The PDK used here is IHP SG13G2 with a modified .lib file: the timing, capacitance and power values were changed, while the .lef, .gds and wire RC files are unchanged. All results below are for the modified .lib, and differ from what the original PDK gives.

===== src/rtl/tx_tlp_arbiter.sv =====
// tx_tlp_arbiter: two-source TLP arbiter feeding the PCIe core tx stream.
// Port 0 carries completions and port 1 carries requests. A granted port
// keeps the master stream until its TLP's tlast beat is accepted. One idle
// cycle separates TLPs, and each port counts the TLPs it has completed.
//
// state | meaning
// IDLE  | no owner, outputs quiet, arbitrating on incoming tvalid
// LOCK0 | port 0 owns the master stream until its tlast beat transfers
// LOCK1 | port 1 owns the master stream until its tlast beat transfers
`timescale 1ns/1ps
module tx_tlp_arbiter #(
  parameter int DATA_WIDTH = 64,
  parameter int KEEP_WIDTH = 8,
  parameter int CNT_WIDTH  = 16
) (
  input  logic                  clk,
  input  logic                  reset,
  input  logic [DATA_WIDTH-1:0] s0_tdata,
  input  logic [KEEP_WIDTH-1:0] s0_tkeep,
  input  logic                  s0_tvalid,
  input  logic                  s0_tlast,
  output logic                  s0_tready,
  input  logic [DATA_WIDTH-1:0] s1_tdata,
  input  logic [KEEP_WIDTH-1:0] s1_tkeep,
  input  logic                  s1_tvalid,
  input  logic                  s1_tlast,
  output logic                  s1_tready,
  output logic [DATA_WIDTH-1:0] m_tdata,
  output logic [KEEP_WIDTH-1:0] m_tkeep,
  output logic                  m_tvalid,
  output logic                  m_tlast,
  input  logic                  m_tready,
  input  logic                  prio_mode,
  output logic [1:0]            grant,
  output logic [CNT_WIDTH-1:0]  pkt_count0,
  output logic [CNT_WIDTH-1:0]  pkt_count1
);

  typedef enum logic [1:0] {
    IDLE  = 2'd0,
    LOCK0 = 2'd1,
    LOCK1 = 2'd2
  } state_e;

  localparam logic [CNT_WIDTH-1:0] CNT_ONE = CNT_WIDTH'(1);

  state_e               state_q, state_d;
  logic                 last_grant_q, last_grant_d;
  logic [CNT_WIDTH-1:0] pkt_count0_q, pkt_count0_d;
  logic [CNT_WIDTH-1:0] pkt_count1_q, pkt_count1_d;

  // State, round-robin history and packet counters; synchronous reset.
  // last_grant resets to 1 so port 0 wins the first tie.
  always_ff @(posedge clk) begin
    if (reset) begin
      state_q      <= IDLE;
      last_grant_q <= 1'b1;
      pkt_count0_q <= '0;
      pkt_count1_q <= '0;
    end else begin
      state_q      <= state_d;
      last_grant_q <= last_grant_d;
      pkt_count0_q <= pkt_count0_d;
      pkt_count1_q <= pkt_count1_d;
    end
  end

  // Next-state: arbitrate in IDLE, release the lock only on an accepted tlast beat.
  always_comb begin
    state_d      = state_q;
    last_grant_d = last_grant_q;
    pkt_count0_d = pkt_count0_q;
    pkt_count1_d = pkt_count1_q;
    case (state_q)
      IDLE: begin
        if (s0_tvalid && s1_tvalid) begin
          // Tie: strict priority favours port 0, otherwise alternate away from last owner.
          state_d = (prio_mode || last_grant_q) ? LOCK0 : LOCK1;
        end else if (s0_tvalid) begin
          state_d = LOCK0;
        end else if (s1_tvalid) begin
          state_d = LOCK1;
        end
      end
      LOCK0: begin
        if (s0_tvalid && m_tready && s0_tlast) begin
          state_d      = IDLE;
          last_grant_d = 1'b0;
          pkt_count0_d = pkt_count0_q + CNT_ONE;
        end
      end
      LOCK1: begin
        if (s1_tvalid && m_tready && s1_tlast) begin
          state_d      = IDLE;
          last_grant_d = 1'b1;
          pkt_count1_d = pkt_count1_q + CNT_ONE;
        end
      end
      default: state_d = IDLE;
    endcase
  end

  // Datapath mux: the locked port passes straight through; everything is quiet in IDLE.
  always_comb begin
    m_tdata   = '0;
    m_tkeep   = '0;
    m_tvalid  = 1'b0;
    m_tlast   = 1'b0;
    s0_tready = 1'b0;
    s1_tready = 1'b0;
    grant     = 2'b00;
    case (state_q)
      LOCK0: begin
        m_tdata   = s0_tdata;
        m_tkeep   = s0_tkeep;
        m_tvalid  = s0_tvalid;
        m_tlast   = s0_tlast;
        s0_tready = m_tready;
        grant     = 2'b01;
      end
      LOCK1: begin
        m_tdata   = s1_tdata;
        m_tkeep   = s1_tkeep;
        m_tvalid  = s1_tvalid;
        m_tlast   = s1_tlast;
        s1_tready = m_tready;
        grant     = 2'b10;
      end
      default: ;
    endcase
  end

  assign pkt_count0 = pkt_count0_q;
  assign pkt_count1 = pkt_count1_q;

endmodule


===== config.mk =====
export PLATFORM = ihp-sg13g2
export DESIGN_NAME = tx_tlp_arbiter
export DESIGN_NICKNAME = d
export VERILOG_FILES = /design/src/rtl/tx_tlp_arbiter.sv
export SDC_FILE = /design/constraint.sdc
export NUM_CORES = 1
export LEC_CHECK = 0
export BUFFER_PORTS_ARGS = -buffer_cell sg13g2_buf_1
export CORE_MARGIN = 24
export CORE_UTILIZATION = 41
export DETAILED_ROUTE_END_ITERATION = 10
export LIB_FILES = /design/modified/sg13g2_stdcell_typ_1p20V_25C.lib
export PLACE_DENSITY = 0.82
export SLEW_MARGIN = 20
export SYNTH_ARGS = -nofsm -noshare
export SYNTH_HDL_FRONTEND = slang
export SYNTH_SLANG_ARGS = --single-unit

===== constraint.sdc =====
create_clock -name clk -period 1.7 [get_ports clk]
set_clock_uncertainty 0.1 [all_clocks]
set_input_delay 0.425 -clock clk [delete_from_list [all_inputs] [get_ports clk]]
set_output_delay 0.425 -clock clk [all_outputs]
set_load 0.02 [all_outputs]

===== ihp-sg13g2_excerpts/config.mk =====
# Excerpt of ihp-sg13g2/config.mk
# A value set with ?= is a default, which the design's own settings replace.
export DONT_USE_CELLS += \
sg13g2_lgcp_1 \
sg13g2_sighold \
sg13g2_slgcp_1 \
sg13g2_dfrbp_2
export CORE_MARGIN ?= 17.5
export PLACE_DENSITY ?= 0.65
export MIN_ROUTING_LAYER    ?= Metal2
export MAX_ROUTING_LAYER    ?= Metal5

===== ihp-sg13g2_excerpts/tech.lef =====
# Excerpt of ihp-sg13g2/lef/sg13g2_tech.lef
LAYER Metal2
  TYPE ROUTING ;
  DIRECTION VERTICAL ;
  PITCH 0.48 ;
  WIDTH 0.20 ;
END Metal2
LAYER Metal3
  TYPE ROUTING ;
  DIRECTION HORIZONTAL ;
  PITCH 0.42 ;
  WIDTH 0.20 ;
END Metal3
LAYER Metal4
  TYPE ROUTING ;
  DIRECTION VERTICAL ;
  PITCH 0.48 ;
  WIDTH 0.20 ;
END Metal4
LAYER Metal5
  TYPE ROUTING ;
  DIRECTION HORIZONTAL ;
  PITCH 0.42 ;
  WIDTH 0.20 ;
END Metal5
# Excerpt of ihp-sg13g2/lef/sg13g2_stdcell.lef
SITE CoreSite
  CLASS CORE ;
  SIZE 0.48 BY 3.78 ;
END CoreSite

===== ihp-sg13g2_excerpts/setRC.tcl =====
# Excerpt of ihp-sg13g2/setRC.tcl
# Resistance in kohm and capacitance in pF, per um of wire. Final timing uses extracted values instead.
set_layer_rc -layer Metal2 -resistance 2.53519E-03 -capacitance 1.69121E-04
set_layer_rc -layer Metal3 -resistance 1.54329E-03 -capacitance 1.82832E-04
set_layer_rc -layer Metal4 -resistance 6.31424E-04 -capacitance 1.66454E-04
set_layer_rc -layer Metal5 -resistance 6.84051E-04 -capacitance 8.57431E-05
set_wire_rc -signal -resistance 2.07259E-03 -capacitance 1.73072E-04
set_wire_rc -clock -resistance 2.48603E-03 -capacitance 1.44812E-04

===== ihp-sg13g2_excerpts/modified/cells.lib =====
/* Modified .lib (not the original IHP SG13G2 values) */
/* An excerpt, not the whole library; the values are the modified ones that the flow read. Cells:
   for some kinds of gate, the type with the most instances after synthesis (run 1). It also covers
   part of the worst setup path after layout (run 1). Delay tables are given for some arcs of that
   path, cut to the rows and columns near its slews and loads. Where several tables fit an arc's
   edges, the slowest sets its delay; tables that set no delay on this path are left out. The other
   tables are samples, cut to their first index points. Everything else is left out. */
/* /design/modified/sg13g2_stdcell_typ_1p20V_25C.lib (modified) */
library (sg13g2_stdcell_typ_1p20V_25C) {
  delay_model : table_lookup;
  capacitive_load_unit (1,pf);
  leakage_power_unit : "1pW";
  time_unit : "1ns";
  voltage_unit : "1V";
  input_threshold_pct_fall : 50;
  input_threshold_pct_rise : 50;
  nom_voltage : 1.2;
  output_threshold_pct_fall : 50;
  output_threshold_pct_rise : 50;
  slew_lower_threshold_pct_fall : 20;
  slew_lower_threshold_pct_rise : 20;
  slew_upper_threshold_pct_fall : 80;
  slew_upper_threshold_pct_rise : 80;
  power_lut_template (POWER_7x7ds1) {
    variable_1 : input_transition_time;
    variable_2 : total_output_net_capacitance;
  }
  lu_table_template (TIMING_DELAY_7x7ds1) {
    variable_1 : input_net_transition;
    variable_2 : total_output_net_capacitance;
  }
  power_lut_template (passive_POWER_7x1ds1) {
    variable_1 : input_transition_time;
  }
  cell (sg13g2_a22oi_1) {
    area : 10.8486;
    cell_leakage_power : 155.529;
    pin (Y) {
      direction : "output";
      function : "!((A1*A2)+(B1*B2))";
      timing () {
        related_pin : "A2";
        timing_sense : negative_unate;
        timing_type : combinational;
        when : "(A1 * B1)";
        cell_fall (TIMING_DELAY_7x7ds1) {
          index_1 ("0.0966, 0.174, 0.3294");
          index_2 ("0.001, 0.0234");
          values ( \
            "0.0581426, 0.133706", \
            "0.0733408, 0.157875", \
            "0.0950582, 0.197842" \
          );
        }
      }
      internal_power () {
        related_pin : "B2";
        rise_power (POWER_7x7ds1) {
          index_1 ("0.0186, 0.0966, 0.174");
          index_2 ("0.001, 0.0234");
          values ( \
            "0.00292965, 0.00320629", \
            "0.00262985, 0.00295029", \
            "0.00268918, 0.00292832" \
          );
        }
      }
    }
    pin (A1) {
      direction : "input";
      capacitance : 0.00347604;
    }
    pin (A2) {
      direction : "input";
      capacitance : 0.00346717;
    }
    pin (B1) {
      direction : "input";
      capacitance : 0.00340241;
    }
    pin (B2) {
      direction : "input";
      capacitance : 0.00337724;
    }
  }
  cell (sg13g2_and4_1) {
    area : 14.5152;
    cell_leakage_power : 150.39;
    pin (X) {
      direction : "output";
      function : "(A*B*C*D)";
      timing () {
        related_pin : "A";
        timing_sense : positive_unate;
        timing_type : combinational;
        cell_rise (TIMING_DELAY_7x7ds1) {
          index_1 ("0.0186, 0.0966");
          index_2 ("0.001, 0.0234, 0.039");
          values ( \
            "0.0807859, 0.139621, 0.171975", \
            "0.102141, 0.161463, 0.193759" \
          );
        }
      }
    }
    pin (A) {
      direction : "input";
      capacitance : 0.00222758;
    }
    pin (B) {
      direction : "input";
      capacitance : 0.00234604;
    }
    pin (C) {
      direction : "input";
      capacitance : 0.00234172;
    }
    pin (D) {
      direction : "input";
      capacitance : 0.0023492;
    }
  }
  cell (sg13g2_buf_1) {
    area : 7.2576;
    cell_leakage_power : 178.714;
    pin (X) {
      direction : "output";
      function : "A";
      timing () {
        related_pin : "A";
        timing_sense : positive_unate;
        timing_type : combinational;
        cell_rise (TIMING_DELAY_7x7ds1) {
          index_1 ("0.0186, 0.0966, 0.174");
          index_2 ("0.001, 0.0234, 0.039");
          values ( \
            "0.0342936, 0.0795673, 0.109635", \
            "0.0572523, 0.102967, 0.133084", \
            "0.0716137, 0.117838, 0.147897" \
          );
        }
      }
    }
    pin (A) {
      direction : "input";
      capacitance : 0.00215022;
    }
  }
  cell (sg13g2_dfrbpq_1) {
    area : 48.9888;
    cell_leakage_power : 694.302;
    pin (Q) {
      direction : "output";
      function : "IQ";
      timing () {
        related_pin : "CLK";
        timing_sense : non_unate;
        timing_type : rising_edge;
        cell_fall (TIMING_DELAY_7x7ds1) {
          index_1 ("0.0186, 0.0966");
          index_2 ("0.001, 0.0234");
          values ( \
            "0.106457, 0.144291", \
            "0.132407, 0.170329" \
          );
        }
      }
    }
    pin (CLK) {
      direction : "input";
      capacitance : 0.00268659;
      internal_power () {
        rise_power (passive_POWER_7x1ds1) {
          index_1 ("0.0186, 0.0966");
          values ( \
            "0.00894791, 0.00863501" \
          );
        }
      }
    }
    pin (D) {
      direction : "input";
      capacitance : 0.00137703;
    }
    pin (RESET_B) {
      direction : "input";
      capacitance : 0.00493406;
    }
    ff (IQ,IQN) {
      clear : "RESET_B'";
      clocked_on : "CLK";
      next_state : "D";
    }
  }
  cell (sg13g2_inv_1) {
    area : 5.4432;
    cell_leakage_power : 106.475;
    pin (Y) {
      direction : "output";
      function : "!(A)";
      internal_power () {
        related_pin : "A";
        rise_power (POWER_7x7ds1) {
          index_1 ("0.0186, 0.0966");
          index_2 ("0.001, 0.0234, 0.039");
          values ( \
            "0.00142727, 0.00183538, 0.00182977", \
            "0.00142684, 0.0016082, 0.00168026" \
          );
        }
      }
    }
    pin (A) {
      direction : "input";
      capacitance : 0.00355564;
    }
  }
  cell (sg13g2_inv_2) {
    area : 7.2576;
    pin (Y) {
      direction : "output";
      function : "!(A)";
      timing () {
        related_pin : "A";
        timing_sense : negative_unate;
        timing_type : combinational;
        cell_rise (TIMING_DELAY_7x7ds1) {
          index_1 ("0.0186, 0.0966, 0.174");
          index_2 ("0.001, 0.0468, 0.078");
          values ( \
            "0.0202064, 0.0952614, 0.14413", \
            "0.0380398, 0.143189, 0.194018", \
            "0.0466989, 0.180919, 0.237847" \
          );
        }
      }
    }
    pin (A) {
      direction : "input";
      capacitance : 0.00703685;
    }
  }
  cell (sg13g2_mux2_1) {
    area : 18.144;
    cell_leakage_power : 280.826;
    pin (X) {
      direction : "output";
      function : "(!S*A0)+(S*A1)";
      timing () {
        related_pin : "A0";
        timing_sense : positive_unate;
        timing_type : combinational;
        cell_rise (TIMING_DELAY_7x7ds1) {
          index_1 ("0.0186, 0.0966, 0.174");
          index_2 ("0.001, 0.0234");
          values ( \
            "0.0676534, 0.128128", \
            "0.0980647, 0.158824", \
            "0.118759, 0.180283" \
          );
        }
      }
    }
    pin (A0) {
      direction : "input";
      capacitance : 0.00264152;
    }
    pin (A1) {
      direction : "input";
      capacitance : 0.00274038;
    }
    pin (S) {
      direction : "input";
      capacitance : 0.00479779;
    }
  }
  cell (sg13g2_nand2b_1) {
    area : 9.072;
    pin (Y) {
      direction : "output";
      function : "!(!A_N*B)";
      timing () {
        related_pin : "A_N";
        timing_sense : positive_unate;
        timing_type : combinational;
        cell_fall (TIMING_DELAY_7x7ds1) {
          index_1 ("0.0186, 0.0966, 0.174");
          index_2 ("0.001, 0.0234");
          values ( \
            "0.0613973, 0.155512", \
            "0.0929609, 0.187657", \
            "0.112543, 0.207531" \
          );
        }
      }
    }
    pin (A_N) {
      direction : "input";
      capacitance : 0.00309421;
    }
    pin (B) {
      direction : "input";
      capacitance : 0.00417501;
    }
  }
  cell (sg13g2_nand4_1) {
    area : 10.8864;
    cell_leakage_power : 95.2347;
    pin (Y) {
      direction : "output";
      function : "!(A*B*C*D)";
    }
    pin (A) {
      direction : "input";
      capacitance : 0.00396202;
    }
    pin (B) {
      direction : "input";
      capacitance : 0.00415427;
    }
    pin (C) {
      direction : "input";
      capacitance : 0.00418012;
    }
    pin (D) {
      direction : "input";
      capacitance : 0.00413909;
    }
  }
  cell (sg13g2_nor2_1) {
    area : 7.2576;
    cell_leakage_power : 143.458;
    pin (Y) {
      direction : "output";
      function : "!(A+B)";
      timing () {
        related_pin : "A";
        timing_sense : negative_unate;
        timing_type : combinational;
        cell_rise (TIMING_DELAY_7x7ds1) {
          index_1 ("0.0186, 0.0966, 0.174");
          index_2 ("0.001, 0.0234, 0.039");
          values ( \
            "0.0423674, 0.174646, 0.265323", \
            "0.0662667, 0.20608, 0.297062", \
            "0.0792527, 0.233508, 0.32565" \
          );
        }
      }
    }
    pin (A) {
      direction : "input";
      capacitance : 0.00364882;
    }
    pin (B) {
      direction : "input";
      capacitance : 0.00350287;
    }
  }
  cell (sg13g2_o21ai_1) {
    area : 9.072;
    cell_leakage_power : 208.956;
    pin (Y) {
      direction : "output";
      function : "!((A1+A2)*B1)";
      timing () {
        related_pin : "A1";
        timing_sense : negative_unate;
        timing_type : combinational;
        cell_rise (TIMING_DELAY_7x7ds1) {
          index_1 ("0.0186, 0.0966");
          index_2 ("0.001, 0.0234, 0.039");
          values ( \
            "0.0601573, 0.201264, 0.297886", \
            "0.0858135, 0.230429, 0.327305" \
          );
        }
      }
    }
    pin (A1) {
      direction : "input";
      capacitance : 0.00320297;
    }
    pin (A2) {
      direction : "input";
      capacitance : 0.00317357;
    }
    pin (B1) {
      direction : "input";
      capacitance : 0.00304915;
    }
  }
  cell (sg13g2_or3_1) {
    area : 12.7008;
    cell_leakage_power : 153.623;
    pin (X) {
      direction : "output";
      function : "(A+B+C)";
      timing () {
        related_pin : "A";
        timing_sense : positive_unate;
        timing_type : combinational;
        cell_rise (TIMING_DELAY_7x7ds1) {
          index_1 ("0.0186, 0.0966, 0.174");
          index_2 ("0.001, 0.0234, 0.039");
          values ( \
            "0.0445439, 0.0912159, 0.121376", \
            "0.072755, 0.119699, 0.149831", \
            "0.0919349, 0.139633, 0.169739" \
          );
        }
      }
    }
    pin (A) {
      direction : "input";
      capacitance : 0.00298336;
    }
    pin (B) {
      direction : "input";
      capacitance : 0.00290677;
    }
    pin (C) {
      direction : "input";
      capacitance : 0.00276354;
    }
  }
  cell (sg13g2_tiehi) {
    area : 7.2576;
    cell_leakage_power : 48.7755;
    pin (L_HI) {
      direction : "output";
      function : "1";
    }
  }
  cell (sg13g2_xnor2_1) {
    area : 14.5152;
    cell_leakage_power : 173.343;
    pin (Y) {
      direction : "output";
      function : "!(A^B)";
      timing () {
        related_pin : "A";
        timing_sense : non_unate;
        timing_type : combinational;
        cell_rise (TIMING_DELAY_7x7ds1) {
          index_1 ("0.0186, 0.0966, 0.174");
          index_2 ("0.001, 0.0234, 0.039");
          values ( \
            "0.0516763, 0.177094, 0.26253", \
            "0.0778409, 0.207654, 0.293435", \
            "0.0940948, 0.234049, 0.320571" \
          );
        }
      }
    }
    pin (A) {
      direction : "input";
      capacitance : 0.00697102;
    }
    pin (B) {
      direction : "input";
      capacitance : 0.0063095;
    }
  }
}

The following results are with the modified .lib, not the original.
# == Cells and area after synthesis (run 1), for the excerpt's cell types ==
# synth_cell_usage
cell,count,total_area_um2
inv_1,86,468.1
a22oi_1,74,802.8
dfrbpq_1,35,1714.6
buf_1,25,181.4
nor2_1,20,145.2
nand4_1,17,185.1
o21ai_1,16,145.2
and4_1,8,116.1
xnor2_1,8,116.1
or3_1,7,88.9
mux2_1,4,72.6
nand2b_1,1,9.1
inv_2,1,7.3
tiehi,1,7.3
other types (14),72,756.6
total,375,4816.2

# == Worst setup path after layout (run 1), arc by arc ==
# With extracted wires. A load is pins plus wire; the timer also models wire resistance, so a delay can differ from the table's value at that load.
# layout_path_start
path_kind,reg-to-output
launch_clk_at_ns,0.1398
# layout_path_arcs
cell,pins,edges,input_wire_delay_ns,input_slew_ns,fanout,output_load_pF,arc_delay_ns
dfrbpq_1,CLK to Q,rise to fall,0.0000,0.0264,5,0.0228,0.1457
nand2b_1,A_N to Y,fall to fall,0.0002,0.0530,2,0.0111,0.1177
inv_2,A to Y,fall to rise,0.0001,0.0777,8,0.0363,0.1088
buf_2,A to X,rise to rise,0.0004,0.1018,8,0.0384,0.1054
buf_2,A to X,rise to rise,0.0002,0.0609,3,0.0144,0.0669
buf_1,A to X,rise to rise,0.0002,0.0283,8,0.0378,0.1099
a22oi_1,A2 to Y,rise to fall,0.0004,0.1099,1,0.0058,0.0774
inv_1,A to Y,fall to rise,0.0001,0.0495,1,0.0041,0.0434
buf_1,A to X,rise to rise,0.0000,0.0341,1,0.0277,0.0920
# layout_path_end
arrival_time_ns,1.0093
t_required_ns,1.1750
slack_ns,0.1657

The following results are with the modified .lib, not the original.
==> run summary, run 1 <==
yosys warns: 1
Finished Layout Cells: 700
Setup TNS: 0 ns
total track usage: 10.7%
post-layout min period: 1.53 ns
CTS tree: built
DR WL/cell: 28.9 microns
R2R setup slack: 0.44 ns
fmax: 0.652 GHz
final core utilization: 63.7%
Hold WC Path Type: register to register
Post-CTS Hold Fix Bufs: 0
placed cells: 686
Port-buffer cells: 261
Slew Limit Fails: 0
Mapped Area: 4820 sq um
Slew headroom: 87.1%
Core Box Area: 11400 sq um
VDD IR max: 0.00251 V
fin nets: 849
Root Buffer: buf_4
vias in the first global route: 3553
Final Wtd Congestion: 0.784
die width: 156 microns
hold_sp: pkt_count0[15]
clock tree sinks: 35
flops & latches, synth: 35
CP arrival: 1.01 ns
Worst Setup End Kind: output pin
FF-to-FF End: pkt_count1[9]
Syn Inst Count: 375
largest net degree at the start of global routing: 9
DRC: 0
post_cts resized: 0
ratio of cells with drive above 1 in the final layout: 3.43%
Pwr Density: 236 nW/um^2
Max clock buf depth: 2
first-pass GRT wire length: 28.4 mm
Final setup violation count: 0
tap cell count: 0
Main synth FF type: dfrbpq_1
Initial Util: 42.2%
TritonCTS Buffers: 9
Req. time, crit path: 1.17 ns
startpoint types: register
reg2reg start: pkt_count1[1]
routed wl Metal4: 1.23 mm
Vias: 3854
Worst-path clk slew: 0.03 ns
die area: 24500 sq um
post-synthesis sequential area ratio: 35.6%
setup bufs post-CTS: 0
WL final: 20.2 mm
cells along the critical path: nand2b_1, inv_2, buf_2, buf_2, buf_1, a22oi_1, inv_1, buf_1
Metal3 WL: 9.63 mm
H-tree depth: 3
post-DP HPWL: 18.2 mm
Worst Path Max Fanout: 8
post-route ant nets: 0
Metal2 wire length: 9.31 mm
Worst-Skew Late Latency: 0.14 ns
crit path max-delay cell type: dfrbpq_1
hold path depth: 2
max-fanout violation count: 0
Congestion Overflow GR: 0
area grow syn2layout: 51.0%
worst-case reg-to-reg path depth: 4
max layer used: Metal5
Static Leakage: 0.292 uW
synth unique cells: 28
violation count after the first detailed-route iteration: 208
delay of the slowest critical-path stage: 0.15 ns
RSZ-0062 raised after global routing: false
max-cap viol count: 0
fin crit share: 90.3%
num rows: 28
n_diodes: 0
hold endpoint: pkt_count0[15]
Worst-Margin Slew: 0.324 ns
die extent in y: 156 microns
num ports: 262
Final Hold Vio Count: 0
first-pass iteration count of the detailed router: 4
critical path class: register to output pin
status: finished, final reports clean
initial antenna violation count: 0
syn_area_per_cell: 12.9 sq um
vias per inst: 5.51
==> worst max path at each step <==
stage	start	end	slack, ns	cells after the start
after floorplan	state_q[0]	m_tdata[15]	0.31	6
after global placement	s1_tvalid	pkt_count1[9]	0.33	5
after detailed placement	s1_tvalid	pkt_count1[11]	0.28	6
after CTS	state_q[0]	m_tdata[24]	0.17	8
after global routing	state_q[0]	m_tdata[24]	0.07	8
final	state_q[0]	m_tdata[24]	0.17	8
==> layout make-up <==
class / count / area, sq um
clock buffer: 14 / 176
tie: 35 / 254
sequential: 35 / 1710
inverter: 87 / 475
multi-input combinational: 227 / 2440
fill: 644 / 4150
timing repair buffer: 302 / 2220
==> layout by cell type (no fill, tap or decap) <==
cell type and instances:
nor3_1 5, o21ai_1 16, and2_1 6, and3_1 4, nor4_2 2, nand3_1 12, inv_2 1, tiehi 35
a21o_1 3, nand3b_1 5, nand2b_1 1, buf_4 9, nand4_1 17, nand2_1 6, xnor2_1 8, a22oi_1 74
buf_8 1, and4_1 8, dfrbpq_1 35, inv_1 86, buf_1 296, or3_1 7, a21oi_1 17, nor2_1 20
nor3_2 1, nor2b_1 3, or4_1 2, mux2_1 4, buf_2 10, xor2_1 5, or2_1 1
==> sequential cells by signal, summed over array words and instances (netlist names) <==
signal        cells
state_q           2
last_grant_q      1
pkt_count1       16
pkt_count0       16
==> layer usage <==
layer   track usage (%)  vias to the layer above
Metal5           0.0886                        -
Metal4             1.00                        2
Metal3             16.5                      165
Metal2             26.5                     1740
Metal1                -                     1947
==> cells by family (layout without fill, tap and decap cells) <==
family	count (synthesis)	after routing	share of synthesized area, %
other cells	1	35	0.151
flops	35	35	35.6
xor+xnor	13	13	3.92
compound gates	110	110	23.7
buf+inv	112	403	13.6
mux	4	4	1.51
simple gates	100	100	21.5
==> metrics by stage <==
step | area, sq um | power, uW | hold WS [ns] | worst slack, ns
5_1_grt | 7280 | 1800 | 0.138 | 0.0724
4_1_cts | 7280 | 1730 | 0.127 | 0.166
2_1_floorplan | 5070 | 1160 | 0.108 | 0.308
6_report | 7280 | 1720 | 0.126 | 0.166
3_5_place_dp | 7100 | 1350 | 0.123 | 0.277
3_3_place_gp | 7100 | 1340 | 0.114 | 0.327
==> where the power goes <==
group          internal [uW]  switching [uW]
Clock                    180             186
Sequential               906            4.20
Combinational            137             303
==> synth_stat cells, types with 7 or more instances <==
library cell / n / share of area [%]
a21oi_1: 17 / 3.2
nand4_1: 17 / 3.8
o21ai_1: 16 / 3.0
a22oi_1: 74 / 17
nor2_1: 20 / 3.0
buf_1: 25 / 3.8
or3_1: 7 / 1.8
and4_1: 8 / 2.4
xnor2_1: 8 / 2.4
dfrbpq_1: 35 / 36
nand3_1: 12 / 2.3
inv_1: 86 / 9.7
==> worst max-delay path: cells and delay by family, from the launching register on <==
family,cells,cell delay (ns)
AO/OA/AOI/OAI,1,0.08
buffers and inverters,6,0.53
flip-flops,1,0.15
AND/OR/NAND/NOR,1,0.12
Note: power is estimated with default switching activity, not from simulation.
==> run 2: changes to the inputs <==
CTS_BUF_LIST = sg13g2_buf_8 sg13g2_buf_16   (was not set)
The following results are with the modified .lib, not the original.
==> run 2 against run 1 <==
Utilization up 0.56 points. Via count up 0.47%. Power up 8.8%. Sequential power about the same. Global-route usage about the same. Flip-flop and latch count unchanged. Final cell count unchanged. Count of clock-buffer cells in the layout down 5. Critical path type unchanged. Largest power group unchanged. Highest routed layer unchanged.
==> run summary, run 2 (same netlist as run 1, synthesis figures left out) <==
Final Wtd Congestion: 0.784
Slew Limit Fails: 0
startpoint types: register
fin nets: 849
largest net degree at the start of global routing: 9
total track usage: 10.7%
Worst-Skew Late Latency: 0.11 ns
vias per inst: 5.53
Worst-path clk slew: 0.02 ns
die width: 156 microns
max-fanout violation count: 0
tap cell count: 0
num ports: 262
area grow syn2layout: 52.3%
Congestion Overflow GR: 0
worst-case reg-to-reg path depth: 4
post-route ant nets: 0
Pwr Density: 254 nW/um^2
Vias: 3872
TritonCTS Buffers: 9
Comb power frac: 23.5%
Port-buffer cells: 261
sequential share of power: 48.9%
vias in the first global route: 3564
hold path depth: 2
Worst Setup End Kind: output pin
CTS tree: built
setup bufs post-CTS: 0
DR WL/cell: 28.9 microns
max-cap viol count: 0
post-layout min period: 1.50 ns
Worst Path Max Fanout: 8
VDD IR max: 0.00254 V
Setup TNS: 0 ns
net switching power: 533 uW
ratio of cells with drive above 1 in the final layout: 2.71%
initial antenna violation count: 0
fin crit share: 88.3%
num rows: 28
violation count after the first detailed-route iteration: 231
Static Leakage: 0.292 uW
worst hold slack: 0.122 ns
WL final: 20.2 mm
die extent in y: 156 microns
critical path class: register to output pin
CP arrival: 0.98 ns
post-DP HPWL: 18.2 mm
Slew headroom: 87.8%
switching share of total power: 28.6%
Hold WC Path Type: register to register
status: finished, final reports clean
clock share of power: 27.6%
Req. time, crit path: 1.17 ns
cell-internal power: 1330 uW
Core Box Area: 11400 sq um
first-pass iteration count of the detailed router: 4
n_diodes: 0
Max clock buf depth: 2
Initial Util: 42.2%
RSZ-0062 raised after global routing: false
Worst-Margin Slew: 0.306 ns
Post-CTS Hold Fix Bufs: 0
commonest non-fill, non-tap cells in the layout: buf_1, inv_1, a22oi_1
Final Hold Vio Count: 0
most common cell after layout, fill and taps aside: buf_1
first-pass GRT wire length: 28.4 mm
H-tree depth: 3
Root Buffer: buf_8
Final setup violation count: 0
fmax: 0.666 GHz
DRC: 0
clock tree sinks: 35
post_cts resized: 0
die area: 24500 sq um
[run 2: cell count changes in the layout (fill, tap and decap cells not counted), sizes merged]
| cell | change |
|---|---|
| inv | +5 |
| buf | -5 |
[run 2: per-layer routing]
layer,vias to the layer above,global-route usage (%),routed length [microns]
Metal1,1946,-,-
Metal2,1750,26.0,9120
Metal5,-,0.0886,54
Metal4,2,1.00,1350
Metal3,174,17.0,9690
[run 2: path summary, 6_finish.rpt]
| path | slack, ns | startpoint | endpoint |
|---|---|---|---|
| setup reg to reg | 0.47 | pkt_count1[1] | pkt_count1[9] |
| hold / removal | 0.12 | pkt_count0[15] | pkt_count0[15] |
| setup / recovery | 0.20 | state_q[0] | m_tdata[31] |
| hold reg to reg | 0.12 | pkt_count0[15] | pkt_count0[15] |
[run 2: critical path, cell delays in order, from the launching register on]
cell and delay [ns]:
dfrbpq_1 0.14, nand2b_1 0.12, inv_2 0.11, buf_2 0.11
buf_2 0.07, buf_1 0.11, a22oi_1 0.08, inv_1 0.04
buf_1 0.09
[run 2: through the flow]
| stage | worst slack (ns) | util [%] | cell area (sq um) | total power, uW | instances |
|---|---|---|---|---|---|
| floorplan | 0.308 | - | 5070 | 1160 | 409 |
| global placement | 0.327 | 62.1 | 7100 | 1340 | 686 |
| detailed placement | 0.277 | 62.1 | 7100 | 1350 | 686 |
| CTS | 0.201 | 64.2 | 7340 | 1880 | 700 |
| global route | 0.112 | 64.2 | 7340 | 1960 | 700 |
| finish | 0.198 | 64.2 | 7340 | 1870 | 700 |
[run 2: power by group through the flow]
stage / clock network, uW / logic [uW] / registers, uW
floorplan: 0 / 242 / 917
global placement: 0 / 426 / 917
detailed placement: 0 / 437 / 917
CTS: 530 / 438 / 912
global route: 565 / 481 / 912
finish: 515 / 439 / 912
[run 2: final cells by class]
type                    count  area (sq um)
inverters                  87           475
clock buffers               9           212
repair buffers            302          2220
flip-flops and latches     35          1710
multi-input cells         227          2440
tie cells                  35           254
clock inverters             5          27.2
fillers                   644          4090
==> run 3: changes to the inputs <==
REMOVE_ABC_BUFFERS = 1   (was not set)
The following results are with the modified .lib, not the original.
==> run 3 against run 2 <==
Flip-flop and latch count did not move. First-iteration DRC count up 43%. Register-to-register slack worse by 0.08 ns. Cell area decreased by 0.42%. Non-clock buffer count decreased by 2. Final cell count fell by 0.29%. Die area did not move. Critical path type unchanged.
==> run summary, run 3 (same netlist as run 1, synthesis figures left out) <==
status: finished, final reports clean
most common cell after layout, fill and taps aside: buf_1
final core utilization: 64.0%
Root Buffer: buf_8
Worst-Skew Late Latency: 0.11 ns
Worst Slack Setup Final: 0.174 ns
DR WL/cell: 30.5 microns
Hold WC Path Type: register to register
R2R setup slack: 0.39 ns
post-DP HPWL: 18.9 mm
violation count after the first detailed-route iteration: 330
Worst-path clk slew: 0.02 ns
WL final: 21.3 mm
Pwr Density: 257 nW/um^2
die area: 24500 sq um
Port-buffer cells: 261
Total Power: 1880 uW
Design Area, Final: 7310 sq um
startpoint types: register
Congestion Overflow GR: 0
area post-placement: 7070 sq um
fillcell total: 651
Setup TNS: 0 ns
area grow syn2layout: 51.7%
Worst Setup End Kind: output pin
CP arrival: 1.00 ns
Initial Util: 42.2%
CTS tree: built
Post-CTS Hold Fix Bufs: 0
FF-to-FF End: pkt_count1[9]
Core Box Area: 11400 sq um
Final setup violation count: 0
Multi-input gate area: 2440 sq um
first-pass GRT wire length: 30.2 mm
Comb power frac: 23.7%
TritonCTS Buffers: 9
fmax: 0.655 GHz
hold endpoint: pkt_count0[15]
n_diodes: 0
VDD IR max: 0.00571 V
pre-CTS setup slack: 0.249 ns
post_cts resized: 0
fin crit share: 89.8%
clock share of power: 27.7%
max-fanout violation count: 0
Max clock buf depth: 2
vias per inst: 5.60
Vias: 3912
setup bufs post-CTS: 0
clock tree sinks: 35
first-pass iteration count of the detailed router: 4
hold path depth: 2
worst-case reg-to-reg path depth: 4
fin nets: 847
num rows: 28
Worst-Margin Slew: 0.379 ns
cell-internal power: 1330 uW
max-cap viol count: 0
RSZ-0062 raised after global routing: false
num ports: 262
H-tree depth: 3
post-route ant nets: 0
net switching power: 546 uW
Worst Path Max Fanout: 8
Slew headroom: 84.9%
largest net degree at the start of global routing: 9
initial antenna violation count: 0
tap cell count: 0
die width: 156 microns
vias in the first global route: 3809
Static Leakage: 0.292 uW
total track usage: 11.6%
reg2reg start: pkt_count1[0]
die extent in y: 156 microns
hold_sp: pkt_count0[15]
DRC: 0
Final Hold Vio Count: 0
post-layout min period: 1.53 ns
Reg area: 1710 sq um
commonest non-fill, non-tap cells in the layout: buf_1, inv_1, a22oi_1
critical path class: register to output pin
switching share of total power: 29.1%
sequential share of power: 48.6%
Final Wtd Congestion: 0.710
ratio of cells with drive above 1 in the final layout: 2.58%
Req. time, crit path: 1.17 ns
Slew Limit Fails: 0
## run 3: cell count changes in the layout (fill, tap and decap cells not counted), sizes merged
cell	change
buf	-2
## run 3: worst max-delay path by stage
stage / to / slack [ns] / start / depth (start not counted)
6_report: m_tdata[53] / 0.17 / state_q[0] / 7
5_1_grt: m_tdata[53] / 0.06 / state_q[0] / 7
4_1_cts: m_tdata[53] / 0.16 / state_q[0] / 7
3_5_place_dp: pkt_count1[9] / 0.25 / m_tready / 5
3_3_place_gp: pkt_count0[14] / 0.28 / s0_tvalid / 5
2_1_floorplan: pkt_count0[7] / -1.68 / state_q[0] / 4
## run 3: worst max-delay path: stages, from the launching register on
cell and delay, ns:
dfrbpq_1 0.15, nand2b_1 0.12, inv_2 0.12, buf_1 0.13
buf_1 0.14, a22oi_1 0.09, inv_1 0.05, buf_1 0.09
## run 3: per-layer routing
metal / share of wire, % / global-route usage [%] / wire (microns) / up-vias
Metal1: - / - / - / 1945
Metal2: 54 / 31.3 / 11500 / 1781
Metal3: 41 / 16.3 / 8680 / 184
Metal4: 5.5 / 0.643 / 1170 / 2
Metal5: 0.014 / 0 / 3 / -
## run 3: metrics by stage
step	hold WS, ns	std cells
finish	0.124	698
global route	0.136	698
CTS	0.124	698
detailed placement	0.120	684
global placement	0.113	684
floorplan	0.107	384
## run 3: final cells by class
| class | count | area share [%] |
|---|---|---|
| flip-flops and latches | 35 | 23.5 |
| clock inverters | 5 | 0.372 |
| tie cells | 35 | 3.47 |
| multi-input cells | 227 | 33.4 |
| repair buffers | 300 | 29.9 |
| inverters | 87 | 6.50 |
| clock buffers | 9 | 2.90 |
## run 3: power groups by stage
stage / registers [uW] / logic, uW / clock network [uW]
global route: 913 / 487 / 575
finish: 913 / 446 / 520
global placement: 918 / 427 / 0
floorplan: 917 / 241 / 0
CTS: 913 / 444 / 534
detailed placement: 918 / 442 / 0
